Note: the PDK is modified. The flow below ran on ASAP7 with modified .lib files, in which the cells' delays, pin capacitances and power were randomly rescaled. The results are therefore not those of the original ASAP7. The other PDK files (.lef, .gds, wire RC) are unchanged.

File: src/rtl/snake_pkg.sv
// Shared snake game definitions: board geometry, cell-index field layout and
// the food spawner state encoding.
package snake_pkg;

  localparam int BOARD_CELLS = 64;
  localparam int POS_W       = 6;

  // Cell index layout {row, col}, shared with the logic datapath and display mux
  localparam int ROW_MSB = 5;
  localparam int ROW_LSB = 3;
  localparam int COL_MSB = 2;
  localparam int COL_LSB = 0;

  typedef enum logic [2:0] {
    SP_IDLE     = 3'd0,
    SP_REQ_RAND = 3'd1,
    SP_CHECK    = 3'd2,
    SP_SCAN     = 3'd3,
    SP_DONE     = 3'd4
  } spawn_state_e;

endpackage

File: src/rtl/food_spawner.sv
// Food placement scheduler: draws PRNG candidates against the occupancy map,
// then falls back to a wrap-around linear scan; reports a free cell or board full.
module food_spawner
  import snake_pkg::*;
#(
  parameter int MAX_TRIES = 8
) (
  input  logic                   clka,
  input  logic                   restart_n,
  input  logic                   spawn_req,
  input  logic [BOARD_CELLS-1:0] occupancy_flat,
  output logic                   rand_req,
  input  logic                   rand_ack,
  input  logic [POS_W-1:0]       rand_val,
  output logic [POS_W-1:0]       food_pos,
  output logic                   food_valid,
  output logic                   board_full,
  output logic                   spawn_done,
  output logic                   busy
);

  localparam logic [3:0] MAX_TRIES_W = MAX_TRIES[3:0];
  localparam logic [5:0] SCAN_LAST   = 6'd62;

  spawn_state_e     state_q, state_d;
  logic [POS_W-1:0] cand_q, cand_d;
  logic [POS_W-1:0] idx_q, idx_d;
  logic [5:0]       scanned_q, scanned_d;
  logic [3:0]       tries_q, tries_d;
  logic [POS_W-1:0] food_pos_q, food_pos_d;
  logic             rand_req_q, rand_req_d;
  logic             food_valid_q, food_valid_d;
  logic             board_full_q, board_full_d;
  logic             spawn_done_q, spawn_done_d;
  logic             busy_q, busy_d;

  logic [POS_W-1:0] lookup_idx;
  logic             cell_occupied;
  logic [3:0]       tries_inc;

  // One 64:1 lookup shared by CHECK (candidate) and SCAN (linear index)
  assign lookup_idx    = (state_q == SP_SCAN) ? idx_q : cand_q;
  assign cell_occupied = occupancy_flat[lookup_idx];
  assign tries_inc     = tries_q + 4'd1;

  always_comb begin
    state_d      = state_q;
    cand_d       = cand_q;
    idx_d        = idx_q;
    scanned_d    = scanned_q;
    tries_d      = tries_q;
    food_pos_d   = food_pos_q;
    rand_req_d   = rand_req_q;
    food_valid_d = food_valid_q;
    board_full_d = board_full_q;
    spawn_done_d = 1'b0;
    busy_d       = busy_q;

    case (state_q)
      SP_IDLE: begin
        if (spawn_req) begin
          food_valid_d = 1'b0;
          board_full_d = 1'b0;
          tries_d      = 4'd0;
          busy_d       = 1'b1;
          rand_req_d   = 1'b1;
          state_d      = SP_REQ_RAND;
        end
      end
      SP_REQ_RAND: begin
        if (rand_ack) begin
          cand_d     = rand_val;
          rand_req_d = 1'b0;
          state_d    = SP_CHECK;
        end
      end
      SP_CHECK: begin
        if (!cell_occupied) begin
          food_pos_d   = cand_q;
          food_valid_d = 1'b1;
          spawn_done_d = 1'b1;
          state_d      = SP_DONE;
        end else begin
          tries_d = tries_inc;
          if (tries_inc == MAX_TRIES_W) begin
            idx_d     = cand_q + 6'd1;
            scanned_d = 6'd0;
            state_d   = SP_SCAN;
          end else begin
            rand_req_d = 1'b1;
            state_d    = SP_REQ_RAND;
          end
        end
      end
      SP_SCAN: begin
        if (!cell_occupied) begin
          food_pos_d   = idx_q;
          food_valid_d = 1'b1;
          spawn_done_d = 1'b1;
          state_d      = SP_DONE;
        end else if (scanned_q == SCAN_LAST) begin
          board_full_d = 1'b1;
          spawn_done_d = 1'b1;
          state_d      = SP_DONE;
        end else begin
          idx_d     = idx_q + 6'd1;
          scanned_d = scanned_q + 6'd1;
        end
      end
      SP_DONE: begin
        busy_d  = 1'b0;
        state_d = SP_IDLE;
      end
      default: begin
        state_d    = SP_IDLE;
        rand_req_d = 1'b0;
        busy_d     = 1'b0;
      end
    endcase
  end

  always_ff @(negedge clka or negedge restart_n) begin
    if (!restart_n) begin
      state_q      <= SP_IDLE;
      cand_q       <= '0;
      idx_q        <= '0;
      scanned_q    <= '0;
      tries_q      <= '0;
      food_pos_q   <= '0;
      rand_req_q   <= 1'b0;
      food_valid_q <= 1'b0;
      board_full_q <= 1'b0;
      spawn_done_q <= 1'b0;
      busy_q       <= 1'b0;
    end else begin
      state_q      <= state_d;
      cand_q       <= cand_d;
      idx_q        <= idx_d;
      scanned_q    <= scanned_d;
      tries_q      <= tries_d;
      food_pos_q   <= food_pos_d;
      rand_req_q   <= rand_req_d;
      food_valid_q <= food_valid_d;
      board_full_q <= board_full_d;
      spawn_done_q <= spawn_done_d;
      busy_q       <= busy_d;
    end
  end

  assign rand_req   = rand_req_q;
  assign food_pos   = food_pos_q;
  assign food_valid = food_valid_q;
  assign board_full = board_full_q;
  assign spawn_done = spawn_done_q;
  assign busy       = busy_q;

endmodule
File: config.mk
export PLATFORM = asap7
export DESIGN_NAME = food_spawner
export DESIGN_NICKNAME = d
export VERILOG_FILES = /design/src/rtl/snake_pkg.sv /design/src/rtl/food_spawner.sv
export SDC_FILE = /design/constraint.sdc
export NUM_CORES = 1
export LEC_CHECK = 0
export BUFFER_PORTS_ARGS = -buffer_cell BUFx2_ASAP7_75t_R
export CAP_MARGIN = 20
export CORE_ASPECT_RATIO = 1.4
export CORE_UTILIZATION = 43
export CORNER = TC
export DETAILED_ROUTE_END_ITERATION = 7
export GPL_ROUTABILITY_DRIVEN = 0
export GPL_TIMING_DRIVEN = 0
export PLACE_DENSITY = 0.77
export SETUP_SLACK_MARGIN = 15.0
export SYNTH_ARGS = -nofsm -noshare
export SYNTH_HDL_FRONTEND = slang
export SYNTH_SLANG_ARGS = --single-unit
export TC_NLDM_LIB_FILES = /design/modified/asap7sc7p5t_AO_RVT_TT_nldm_211120.lib /design/modified/asap7sc7p5t_INVBUF_RVT_TT_nldm_220122.lib /design/modified/asap7sc7p5t_OA_RVT_TT_nldm_211120.lib /design/modified/asap7sc7p5t_SIMPLE_RVT_TT_nldm_211120.lib /design/modified/asap7sc7p5t_SEQ_RVT_TT_nldm_220123.lib
File: constraint.sdc
# times in ps, capacitances in fF
create_clock -name clka -period 756 [get_ports clka]
set_input_delay 75.6 -clock clka [delete_from_list [all_inputs] [get_ports clka]]
set_output_delay 75.6 -clock clka [all_outputs]
set_load 3 [all_outputs]
File: asap7_excerpts/config.mk
# From asap7/config.mk (excerpt)
# The design's config.mk overrides what is set with ?=.
export DONT_USE_CELLS          = *x1p*_ASAP7* *xp*_ASAP7*
export DONT_USE_CELLS          += SDF* ICG*
export MIN_ROUTING_LAYER       ?= M2
export MIN_CLK_ROUTING_LAYER   ?= M4
export MAX_ROUTING_LAYER       ?= M7
File: asap7_excerpts/tech.lef
# From asap7/lef/asap7_tech_1x_201209.lef (excerpt)
LAYER M2
  TYPE ROUTING ;
  DIRECTION HORIZONTAL ;
  WIDTH 0.018 ;
  PITCH 0.045 0.036 ;
END M2
LAYER M3
  TYPE ROUTING ;
  DIRECTION VERTICAL ;
  PITCH 0.036 ;
  WIDTH 0.018 ;
END M3
LAYER M4
  TYPE ROUTING ;
  DIRECTION HORIZONTAL ;
  PITCH 0.048 ;
  WIDTH 0.024 ;
END M4
LAYER M5
  TYPE ROUTING ;
  DIRECTION VERTICAL ;
  PITCH 0.048 ;
  WIDTH 0.024 ;
END M5
LAYER M6
  TYPE ROUTING ;
  DIRECTION HORIZONTAL ;
  PITCH 0.064 ;
  WIDTH 0.032 ;
END M6
LAYER M7
  TYPE ROUTING ;
  DIRECTION VERTICAL ;
  PITCH 0.064 ;
  WIDTH 0.032 ;
  TYPE ROUTING ;
  DIRECTION VERTICAL ;
END M7
# From asap7/lef/asap7sc7p5t_28_R_1x_220121a.lef (excerpt)
SITE asap7sc7p5t
  CLASS CORE ;
  SIZE 0.054 BY 0.270 ;
END asap7sc7p5t
File: asap7_excerpts/setRC.tcl
# From asap7/setRC.tcl (excerpt)
# Resistance in kohm and capacitance in fF, per um of wire. Final timing uses extracted values instead.
set_layer_rc -layer M2 -resistance 4.62311E-02 -capacitance 1.84542E-01
set_layer_rc -layer M3 -resistance 3.63251E-02 -capacitance 1.53955E-01
set_layer_rc -layer M4 -resistance 2.03083E-02 -capacitance 1.89434E-01
set_layer_rc -layer M5 -resistance 1.93005E-02 -capacitance 1.71593E-01
set_layer_rc -layer M6 -resistance 1.18619E-02 -capacitance 1.76146E-01
set_layer_rc -layer M7 -resistance 1.25311E-02 -capacitance 1.47030E-01
set_wire_rc -signal -resistance 3.23151E-02 -capacitance 1.73323E-01
set_wire_rc -clock -resistance 5.13971E-02 -capacitance 1.44549E-01
File: asap7_excerpts/modified/cells.lib
/* modified .lib (not the original values) */
/* Excerpt of the modified library that the flow read. Cells: for some kinds of gate, the type with
   the most total area after synthesis of run 1. The tables are samples, cut to their first index
   points. All files have the units and conditions of the first. Other cells, attributes and tables
   are omitted. */
/* /design/modified/asap7sc7p5t_AO_RVT_TT_nldm_211120.lib (modified) */
library (asap7sc7p5t_AO_RVT_TT_nldm_211120) {
  delay_model : table_lookup;
  capacitive_load_unit (1,ff);
  leakage_power_unit : "1pW";
  time_unit : "1ps";
  voltage_unit : "1V";
  nom_voltage : 0.7;
  lu_table_template (delay_template_7x7_x1) {
    variable_1 : input_net_transition;
    variable_2 : total_output_net_capacitance;
  }
  cell (AO21x1_ASAP7_75t_R) {
    area : 0.08748;
    leakage_power () {
      value : 124.973;
    }
    pin (Y) {
      direction : output;
      function : "(A1 * A2) + (B)";
      timing () {
        related_pin : "A1";
        timing_sense : positive_unate;
        timing_type : combinational;
        cell_rise (delay_template_7x7_x1) {
          index_1 ("5, 10, 20");
          index_2 ("0.72, 1.44, 2.88");
          values ( \
            "11.2751, 13.4881, 17.5094", \
            "12.0243, 14.2362, 18.2538", \
            "13.4005, 15.6148, 19.6405" \
          );
        }
      }
    }
    pin (A1) {
      direction : input;
      capacitance : 0.483742;
    }
    pin (A2) {
      direction : input;
      capacitance : 0.495917;
    }
    pin (B) {
      direction : input;
      capacitance : 0.496541;
    }
  }
}
/* /design/modified/asap7sc7p5t_INVBUF_RVT_TT_nldm_220122.lib (modified) */
library (asap7sc7p5t_INVBUF_RVT_TT_nldm_211120) {
  lu_table_template (delay_template_7x7_x1) {
    variable_1 : input_net_transition;
    variable_2 : total_output_net_capacitance;
  }
  cell (BUFx2_ASAP7_75t_R) {
    area : 0.0729;
    leakage_power () {
      value : 118.691;
    }
    pin (Y) {
      direction : output;
      function : "A";
      timing () {
        related_pin : "A";
        timing_sense : positive_unate;
        timing_type : combinational;
        cell_rise (delay_template_7x7_x1) {
          index_1 ("5, 10");
          index_2 ("1.44, 2.88");
          values ( \
            "11.9974, 14.3463", \
            "13.2567, 15.5563" \
          );
        }
      }
    }
    pin (A) {
      direction : input;
      capacitance : 0.395366;
    }
  }
  cell (INVx1_ASAP7_75t_R) {
    area : 0.04374;
    leakage_power () {
      value : 54.2283;
    }
    pin (Y) {
      direction : output;
      function : "!A";
      timing () {
        related_pin : "A";
        timing_sense : negative_unate;
        timing_type : combinational;
        cell_rise (delay_template_7x7_x1) {
          index_1 ("5, 10");
          index_2 ("0.72, 1.44, 2.88");
          values ( \
            "4.62779, 6.59364, 10.4356", \
            "5.82857, 7.78265, 11.5996" \
          );
        }
      }
    }
    pin (A) {
      direction : input;
      capacitance : 0.489743;
    }
  }
}
/* /design/modified/asap7sc7p5t_OA_RVT_TT_nldm_211120.lib (modified) */
library (asap7sc7p5t_OA_RVT_TT_nldm_211120) {
  lu_table_template (delay_template_7x7_x1) {
    variable_1 : input_net_transition;
    variable_2 : total_output_net_capacitance;
  }
  cell (OA21x2_ASAP7_75t_R) {
    area : 0.10206;
    leakage_power () {
      value : 122.697;
    }
    pin (Y) {
      direction : output;
      function : "(A1 * B) + (A2 * B)";
      timing () {
        related_pin : "A1";
        timing_sense : positive_unate;
        timing_type : combinational;
        cell_rise (delay_template_7x7_x1) {
          index_1 ("5, 10, 20");
          index_2 ("1.44, 2.88");
          values ( \
            "14.0934, 16.5575", \
            "15.1096, 17.572", \
            "17.3214, 19.7464" \
          );
        }
      }
    }
    pin (A1) {
      direction : input;
      capacitance : 0.482575;
    }
    pin (A2) {
      direction : input;
      capacitance : 0.508855;
    }
    pin (B) {
      direction : input;
      capacitance : 0.498209;
    }
  }
}
/* /design/modified/asap7sc7p5t_SIMPLE_RVT_TT_nldm_211120.lib (modified) */
library (asap7sc7p5t_SIMPLE_RVT_TT_nldm_211120) {
  lu_table_template (delay_template_7x7_x1) {
    variable_1 : input_net_transition;
    variable_2 : total_output_net_capacitance;
  }
  power_lut_template (power_template_7x7_x1) {
    variable_1 : input_transition_time;
    variable_2 : total_output_net_capacitance;
  }
  cell (AND3x1_ASAP7_75t_R) {
    area : 0.08748;
    leakage_power () {
      value : 72.5472;
    }
    pin (Y) {
      direction : output;
      function : "(A * B * C)";
      timing () {
        related_pin : "A";
        timing_sense : positive_unate;
        timing_type : combinational;
        cell_rise (delay_template_7x7_x1) {
          index_1 ("5, 10");
          index_2 ("0.72, 1.44, 2.88");
          values ( \
            "18.6177, 21.8328, 27.3311", \
            "19.7192, 22.9744, 28.4095" \
          );
        }
      }
      internal_power () {
        related_pin : "C";
        rise_power (power_template_7x7_x1) {
          index_1 ("5, 10");
          index_2 ("0.72, 1.44");
          values ( \
            "0.0759583, 0.0792718", \
            "0.0734605, 0.0766221" \
          );
        }
      }
    }
    pin (A) {
      direction : input;
      capacitance : 0.477702;
    }
    pin (B) {
      direction : input;
      capacitance : 0.447942;
    }
    pin (C) {
      direction : input;
      capacitance : 0.447355;
    }
  }
  cell (NAND2x1_ASAP7_75t_R) {
    area : 0.08748;
    leakage_power () {
      value : 61.1278;
    }
    pin (Y) {
      direction : output;
      function : "(!A) + (!B)";
      timing () {
        related_pin : "A";
        timing_sense : negative_unate;
        timing_type : combinational;
        cell_rise (delay_template_7x7_x1) {
          index_1 ("5, 10");
          index_2 ("0.72, 1.44, 2.88");
          values ( \
            "5.91495, 7.60454, 10.9", \
            "6.89272, 8.63778, 11.9222" \
          );
        }
      }
      internal_power () {
        related_pin : "B";
        rise_power (power_template_7x7_x1) {
          index_1 ("5, 10, 20");
          index_2 ("0.72, 1.44, 2.88");
          values ( \
            "0.120215, 0.124997, 0.12887", \
            "0.115486, 0.119232, 0.123566", \
            "0.110807, 0.113658, 0.117976" \
          );
        }
      }
    }
    pin (A) {
      direction : input;
      capacitance : 0.782245;
    }
    pin (B) {
      direction : input;
      capacitance : 0.782361;
    }
  }
  cell (NOR2x1_ASAP7_75t_R) {
    area : 0.08748;
    leakage_power () {
      value : 79.6009;
    }
    pin (Y) {
      direction : output;
      function : "(!A * !B)";
      timing () {
        related_pin : "A";
        timing_sense : negative_unate;
        timing_type : combinational;
        cell_rise (delay_template_7x7_x1) {
          index_1 ("5, 10");
          index_2 ("0.72, 1.44, 2.88");
          values ( \
            "7.02708, 9.15136, 13.3362", \
            "8.16553, 10.3066, 14.5132" \
          );
        }
      }
    }
    pin (A) {
      direction : input;
      capacitance : 0.741006;
    }
    pin (B) {
      direction : input;
      capacitance : 0.752713;
    }
  }
  cell (OR3x1_ASAP7_75t_R) {
    area : 0.08748;
    leakage_power () {
      value : 90.8836;
    }
    pin (Y) {
      direction : output;
      function : "(A) + (B) + (C)";
      timing () {
        related_pin : "A";
        timing_sense : positive_unate;
        timing_type : combinational;
        cell_rise (delay_template_7x7_x1) {
          index_1 ("5, 10");
          index_2 ("0.72, 1.44");
          values ( \
            "11.7081, 14.4012", \
            "13.1828, 15.8707" \
          );
        }
      }
    }
    pin (A) {
      direction : input;
      capacitance : 0.544188;
    }
    pin (B) {
      direction : input;
      capacitance : 0.508817;
    }
    pin (C) {
      direction : input;
      capacitance : 0.50908;
    }
  }
  cell (TIEHIx1_ASAP7_75t_R) {
    area : 0.04374;
    leakage_power () {
      value : 0.824223;
    }
    pin (H) {
      direction : output;
      function : "1";
    }
  }
  cell (XNOR2x2_ASAP7_75t_R) {
    area : 0.16038;
    leakage_power () {
      value : 212.883;
    }
    pin (Y) {
      direction : output;
      function : "(A * B) + (!A * !B)";
      timing () {
        related_pin : "A";
        timing_sense : positive_unate;
        timing_type : combinational;
        when : "B";
        cell_rise (delay_template_7x7_x1) {
          index_1 ("5, 10");
          index_2 ("1.44, 2.88, 5.76");
          values ( \
            "12.0658, 14.1021, 17.599", \
            "12.702, 14.738, 18.2356" \
          );
        }
      }
    }
    pin (A) {
      direction : input;
      capacitance : 1.07965;
    }
    pin (B) {
      direction : input;
      capacitance : 1.04379;
    }
  }
}
/* /design/modified/asap7sc7p5t_SEQ_RVT_TT_nldm_220123.lib (modified) */
library (asap7sc7p5t_SEQ_RVT_TT_nldm_220123) {
  lu_table_template (delay_template_7x7) {
    variable_1 : input_net_transition;
    variable_2 : total_output_net_capacitance;
  }
  power_lut_template (passive_power_template_7x1) {
    variable_1 : input_transition_time;
  }
  cell (DFFASRHQNx1_ASAP7_75t_R) {
    area : 0.37908;
    leakage_power () {
      value : 262.585;
    }
    pin (QN) {
      direction : output;
      function : "IQN";
      timing () {
        related_pin : "CLK";
        timing_sense : non_unate;
        timing_type : rising_edge;
        cell_rise (delay_template_7x7) {
          index_1 ("5, 10");
          index_2 ("0.72, 1.44, 2.88");
          values ( \
            "51.286, 56.4726, 65.0016", \
            "53.0107, 58.1956, 66.7304" \
          );
        }
      }
    }
    pin (CLK) {
      direction : input;
      capacitance : 0.398093;
      internal_power () {
        when : "(!D * !RESETN * !SETN * !QN)";
        rise_power (passive_power_template_7x1) {
          index_1 ("5, 10, 20");
          values ( \
            "0.18691, 0.184876, 0.18146" \
          );
        }
      }
    }
    pin (D) {
      direction : input;
      capacitance : 0.483044;
    }
    pin (RESETN) {
      direction : input;
      capacitance : 0.636219;
    }
    pin (SETN) {
      direction : input;
      capacitance : 0.928327;
    }
    ff (IQN,IQNN) {
      clear : "!SETN";
      clocked_on : "CLK";
      next_state : "!D";
      preset : "!RESETN";
    }
  }
}
(results with the modified .lib)
## The excerpt's cells in the synthesized netlist of run 1

Instances and area:

| cell type | count | area (um^2) |
|---|---|---|
| DFFASRHQNx1 | 36 | 13.647 |
| AND3x1 | 40 | 3.499 |
| NAND2x1 | 33 | 2.887 |
| AO21x1 | 29 | 2.537 |
| OA21x2 | 21 | 2.143 |
| OR3x1 | 17 | 1.487 |
| INVx1 | 25 | 1.094 |
| BUFx2 | 14 | 1.021 |
| XNOR2x2 | 4 | 0.642 |
| NOR2x1 | 6 | 0.525 |
| TIEHIx1 | 1 | 0.044 |
| other types (21) | 120 | 13.851 |
| all cells | 346 | 43.376 |

(results with the modified .lib)
==> metrics.txt, run 1 <==
worst vdd ir 1.83 mV; CTS resizes 0; Worst EP required 401 ps; nets@finish 581; area leader, netlist DFFASRHQNx1; asr flop ratio synth 100%; flop2flop setup slack 403 ps; Slew HR 68.0%; Synth Flop Type DFFASRHQNx1; all-layer global routing usage 9.08%; cell chain of the critical path BUFx2, AND2x2, AO21x1, OR2x2, OA211x2, OR3x1, AO32x1, OA22x2, AND2x4, BUFx12f, OA211x2, OAI22x1; Pleak 34.8 nW; vias per cell 6.58; Worst Setup End Kind flop; antenna fix cells 0; post-DR wirelength/cell 1.79 um; Die Y-Extent 13.9 um; Synth Instances 346; Core Region 97.8 um2; status finished, final reports clean; H-tree levels 2; clock group share of total power 12.2%; Yosys reg bits 36; vias in the first global route 3939; CP most frequent cell OA211x2; Tot Pwr 0.404 mW; syn_area_per_cell 0.125 um2; FILL cells 581; grt total ovfl 0; synth warn 1; endpoints failing setup 0; net switching power 0.211 mW; first-pass GRT wire length 1720 um; Hold-fix buffers, CTS 0; most common cell in the netlist AND3x1; antenna viol nets, final 0; critical path launch point type input port; WL M4 93 um; class of the worst hold path flop to flop; CTS root buffer BUFx4; largest net degree at the start of global routing 37; CP max FO 10; CTS Buf Count 5; post-placement setup slack 63.9 ps; Arrival @ worst endpoint 294 ps; Post-CTS Setup Bufs 0; MaxCap Viol Count 0; footprint of the multi-input gates 26.5 um2; Pre-Repair DR Iteration Count 4; Worst path max stage delay 26 ps; Vias 3911; pwr dens 7230 nW/um2; Sw Ratio 52.2%; Non-Filler Instances 594; setup TNS 0 ps; critical path class input port to flop; Synth top cells by count AND3x1, DFFASRHQNx1, NAND2x1; TritonCTS clock tree done; RSZ-0062 raised after global routing no; drc violations 0; DP Wirelength 840 um; Max clock buf depth 2; M2 Routed Length 323 um; DRT iter0 DRCs 86; area share of the largest cell type after synthesis 31.5%; Clock Latency Late Sink 48 ps; Clock Sinks 36; Port Buf Inserts 84; Die W 10.5 um; final hold viol count 0; Slew Viols, Final 0; Clock Skews 4.05 ps; CP max stage cell OR3x1; Clock transition at path regs 6 ps; DIE AREA 146 um2; worst setup margin 108 ps; DP Cell Count 551; Ports 85; mapped cell area 43.4 um2; synth unique cells 32; Area contributors post-synth DFFASRHQNx1, AND3x1, NAND2x1, AO21x1, AND2x2; sequential element share of the synthesized area 31.5%; Initial Util 44.4%; Comb pwr share 68.0%; P&R area growth vs syn 28.7%; actual slew at the worst max-slew pin 102 ps; Internal 0.193 mW; M3 WL 563 um; share of post-route cells with drive strength above 1 38.4%; Reg area 13.6 um2; Sequential Power Share 19.8%; Total Wirelength 1060 um; number of core rows 43
[final timing paths]
| check | endpoint | startpoint | depth (start not counted) |
|---|---|---|---|
| setup / recovery | scanned_q[1]$_DFFE_NN0P_ | occupancy_flat[54] | 12 |
| hold / removal | food_valid$_DFFE_NN0P_ | food_valid$_DFFE_NN0P_ | 1 |
| setup reg to reg | scanned_q[1]$_DFFE_NN0P_ | idx_q[0]$_DFFE_NN0P_ | 13 |
| hold reg to reg | food_valid$_DFFE_NN0P_ | food_valid$_DFFE_NN0P_ | 1 |
| max in group asynchronous | tries_q[1]$_DFFE_NN0P_ | restart_n | 1 |
| min in group asynchronous | cand_q[2]$_DFFE_NN0P_ | restart_n | 1 |
[placed cells by master, fill, tap and decap left out]
cell type / synthesis / final
XNOR2x2: 4 / 4
TIEHIx1: 1 / 36
INVx1: 25 / 60
OAI21x1: 5 / 5
OA22x2: 1 / 1
INVx4: 0 / 1
BUFx4: 0 / 5
BUFx3: 5 / 5
NAND2x1: 33 / 33
OR2x2: 6 / 6
OA211x2: 14 / 14
AND3x1: 40 / 40
AO221x1: 10 / 10
AO32x1: 3 / 3
OA21x2: 21 / 21
AO33x2: 1 / 1
AO31x2: 1 / 1
OR4x1: 7 / 7
INVx2: 2 / 2
INVx3: 0 / 1
OAI22x1: 4 / 4
AND2x4: 1 / 1
AO21x1: 29 / 29
BUFx6f: 2 / 2
OA31x2: 2 / 2
AND4x1: 5 / 5
AND2x2: 28 / 28
AOI211x1: 4 / 4
BUFx2: 14 / 98
AOI22x1: 1 / 1
NOR2x1: 6 / 6
OR3x1: 17 / 17
AOI21x1: 17 / 17
BUFx12f: 1 / 1
DFFASRHQNx1: 36 / 36
INVx5: 0 / 1
[power by group through the flow]
stage          sequential, mW  combinational, mW  clock, mW
2_1_floorplan          0.0764              0.227    0.00958
3_3_place_gp           0.0797              0.270    0.00958
3_5_place_dp           0.0802              0.272    0.00958
4_1_cts                0.0801              0.273     0.0495
5_1_grt                0.0817              0.290     0.0544
6_report               0.0799              0.275     0.0494
[metrics by stage]
step                utilization (%)  hold WS (ps)  area, um2
floorplan                         -          49.0       44.9
global placement               54.7          51.0       53.5
detailed placement             54.7          51.8       53.5
CTS                            57.1          51.6       55.8
global route                   57.1          53.2       55.8
finish                         57.1          51.2       55.8
[cells by family after synthesis]
kind of cell,after synthesis,share of synthesized area (%)
AO/OA/AOI/OAI,113,30.2
XOR/XNOR,4,1.48
buffers and inverters,49,7.43
flip-flops,36,31.5
other,1,0.101
AND/OR/NAND/NOR,143,29.4
[routing by layer]
| metal | track usage [%] | vias up | part of all wire [%] |
|---|---|---|---|
| M6 | 0 | 0 | 0 |
| M7 | 0 | - | 0 |
| M2 | 16.2 | 2053 | 30 |
| M1 | - | 1523 | - |
| M5 | 5.20 | 0 | 7.5 |
| M4 | 2.86 | 77 | 8.8 |
| M3 | 20.0 | 258 | 53 |
[critical path, delay by kind of cell]
kind | cells | cell delay, ps
and+or+nand+nor | 4 | 80
AOI/OAI and AO/OA | 6 | 111
buffers and inverters | 2 | 24
[state kept, by name, indices dropped and copies added, names as in the netlist]
| register | flops |
|---|---|
| cand_q | 6 |
| state_q | 3 |
| spawn_done | 1 |
| board_full | 1 |
| busy | 1 |
| food_pos | 6 |
| food_valid | 1 |
| scanned_q | 6 |
| rand_req | 1 |
| tries_q | 4 |
| idx_q | 6 |
[area by class of cell]
cell class	instances	area share [%]
multi-input combinational	260	47.4
sequential	36	24.4
timing repair buffer	84	11.0
tap	86	4.49
buffer	22	3.60
clock inverter	39	3.29
tie	36	2.82
inverter	26	2.09
clock buffer	5	0.914
Power figures use the tool's default switching activity.
==> run 2: changes to the inputs <==
Settings changed: ABC_AREA set to 1, PLACE_DENSITY 0.77 to 0.75.
(results with the modified .lib)
==> metrics.txt, run 2 <==
status finished, final reports clean; Worst path max stage delay 60 ps (+35 ps); Yosys reg bits 36 (unchanged); Synth top cells by count INVx1, NAND3x1, NAND2x1; RSZ-0062 raised after global routing no; DIE AREA 172 um2 (+18%); commonest cells after routing, fill and taps aside INVx1, BUFx2, NAND3x1; sequential element share of the synthesized area 25.8% (-5.7 points); hold path start food_valid$_DFFE_NN0P_; flop2flop setup slack 458 ps (+55 ps); vias per cell 5.67 (-14%); setup TNS 0 ps (unchanged); CP max stage cell DFFASRHQNx1; Worst EP required 680 ps (+279 ps); TritonCTS clock tree done; Die W 11.4 um (+8.5%); Synth Instances 440 (+27%); pwr dens 7070 nW/um2 (-2.3%); synth unique cells 28 (-13%); asr flop ratio synth 100% (unchanged); grt total ovfl 0 (unchanged); CP startpoint board_full$_DFFE_NN0P_; CTS root buffer BUFx4; most common cell in the netlist INVx1; Non-Filler Instances 698 (+18%); MaxCap Viol Count 0 (unchanged); Initial Util 43.7% (-0.61 points); drc violations 0 (unchanged); Core Region 121 um2 (+24%); Slew HR 68.1% (+0.15 points); endpoints failing setup 0 (unchanged); area leader, netlist DFFASRHQNx1; Reg area 13.6 um2 (unchanged); Pleak 36.5 nW (+4.7%); Post-CTS Setup Bufs 0 (unchanged); cell count of the worst hold path 1 (unchanged); DRT iter0 DRCs 67 (-22%); worst vdd ir 1.74 mV (-4.8%); class of the worst hold path flop to flop; post-DR wirelength/cell 1.55 um (-13%); Slew Viols, Final 0 (unchanged); final hold viol count 0 (unchanged); DP Cell Count 655 (+19%); syn_area_per_cell 0.120 um2 (-4.0%); largest net degree at the start of global routing 37 (unchanged); Pre-Repair DR Iteration Count 4 (unchanged); first-pass GRT wire length 1790 um (+3.8%); most common cell after layout, fill and taps aside INVx1; Clock transition at path regs 6 ps (about the same); Crit Reg-Reg Endpoint scanned_q[0]$_DFFE_NN0P_; Worst Setup End Kind output pin; Final Util 54.2% (-2.9 points); Total Wirelength 1080 um (+1.9%); CP max FO 2 (-8); Vias 3958 (+1.2%); DP Wirelength 891 um (+6.1%); cell chain of the critical path INVx1, BUFx2; antenna viol nets, final 0 (unchanged); CTS resizes 0 (unchanged); Clock Sinks 36 (unchanged); Ports 85 (unchanged); mapped cell area 53.0 um2 (+22%); critical path class flop to output pin; Area contributors post-synth DFFASRHQNx1, NAND3x1, NAND2x1, INVx1, AOI21x1; area share of the largest cell type after synthesis 25.8% (-5.7 points); worst setup margin 172 ps (+64.4 ps); vias in the first global route 4090 (+3.8%); Die Y-Extent 15.1 um (+9.0%); P&R area growth vs syn 24.0%; number of core rows 48 (+12%); actual slew at the worst max-slew pin 102 ps (-0.471 ps); reg-to-reg startpoint state_q[2]$_DFFE_NN0P_; post-placement setup slack 159 ps (+95.0 ps); CTS Buf Count 5 (unchanged); Arrival @ worst endpoint 508 ps (+215 ps); Clock Latency Late Sink 47 ps (-2 ps); footprint of the multi-input gates 32.2 um2 (+22%); FILL cells 692 (+19%); Synth Flop Type DFFASRHQNx1; antenna fix cells 0 (unchanged); nets@finish 675 (+16%); share of post-route cells with drive strength above 1 26.7% (-12 points); Clock Skews 3.35 ps (-0.702 ps); critical path launch point type flop; all-layer global routing usage 7.91% (-1.2 points); reg2reg path depth 16 (+3); Max clock buf depth 2 (unchanged); H-tree levels 2 (unchanged); WHS Endpoint food_valid$_DFFE_NN0P_; Port Buf Inserts 84 (unchanged); synth warn 1 (unchanged); Hold-fix buffers, CTS 0 (unchanged)
-- run 2: cell count changes in the layout (fill, tap and decap cells not counted), moves of 13 or more --
cell,delta
AND2x2,-23
OAI21x1,+18
NOR2x1,+15
INVx1,+80
AOI21x1,+13
NAND3x1,+69
AND3x1,-31
AO21x1,-20
OA211x2,-13
NAND2x1,+27
-- run 2: stage by stage --
step / power, mW / hold slack [ps] / cell area (um2)
after floorplan: 0.377 / 49.2 / 54.5
after global placement: 0.423 / 50.8 / 63.4
after detailed placement: 0.428 / 51.3 / 63.4
after CTS: 0.467 / 51.1 / 65.7
after global routing: 0.490 / 53.4 / 65.7
final: 0.464 / 51.9 / 65.7
-- run 2: report_power, final --
group	internal [mW]	switching, mW
sequential	0.0637	0.0161
clock	0.0175	0.0292
combinational	0.112	0.226
total	0.193	0.271
-- run 2: per-layer routing --
metal | up-vias | wire length, um | GRT usage, % | share of wire, %
M1 | 1651 | - | - | -
M2 | 2051 | 350 | 15.2 | 32
M3 | 194 | 588 | 17.6 | 54
M4 | 62 | 85 | 2.29 | 7.9
M5 | 0 | 56 | 3.06 | 5.2
M6 | 0 | 0 | 0 | 0
M7 | - | 0 | 0 | 0
-- run 2: logic make-up after synthesis --
logic type | after synthesis | synth area share [%]
compound gates | 88 | 18.2
other cells | 1 | 0.0826
flops | 36 | 25.8
buf+inv | 130 | 13.4
xor+xnor | 6 | 1.82
simple gates | 179 | 40.7
-- run 2: how the worst max path moves through the flow --
stage,endpoint,slack (ps),cells after the start
after floorplan,scanned_q[3]$_DFFE_NN0P_,181,12
after global placement,scanned_q[3]$_DFFE_NN0P_,160,13
after detailed placement,scanned_q[0]$_DFFE_NN0P_,159,13
after CTS,food_pos[4],171,2
after global routing,board_full,165,2
final,board_full,172,2
-- run 2: cell type report --
class / count / area share [%]
Multi-Input combinational cell: 273 / 49.0
Tap cell: 96 / 4.26
Sequential cell: 36 / 20.8
Buffer: 21 / 3.38
Clock inverter: 39 / 2.71
Timing Repair Buffer: 84 / 9.33
Tie cell: 36 / 2.40
Inverter: 108 / 7.37
Clock buffer: 5 / 0.777
-- run 2: worst max-delay path: cells and delay by family, from the launching register on --
family	cells	cell delay, ps
buffers and inverters	2	24
flip-flops	1	60
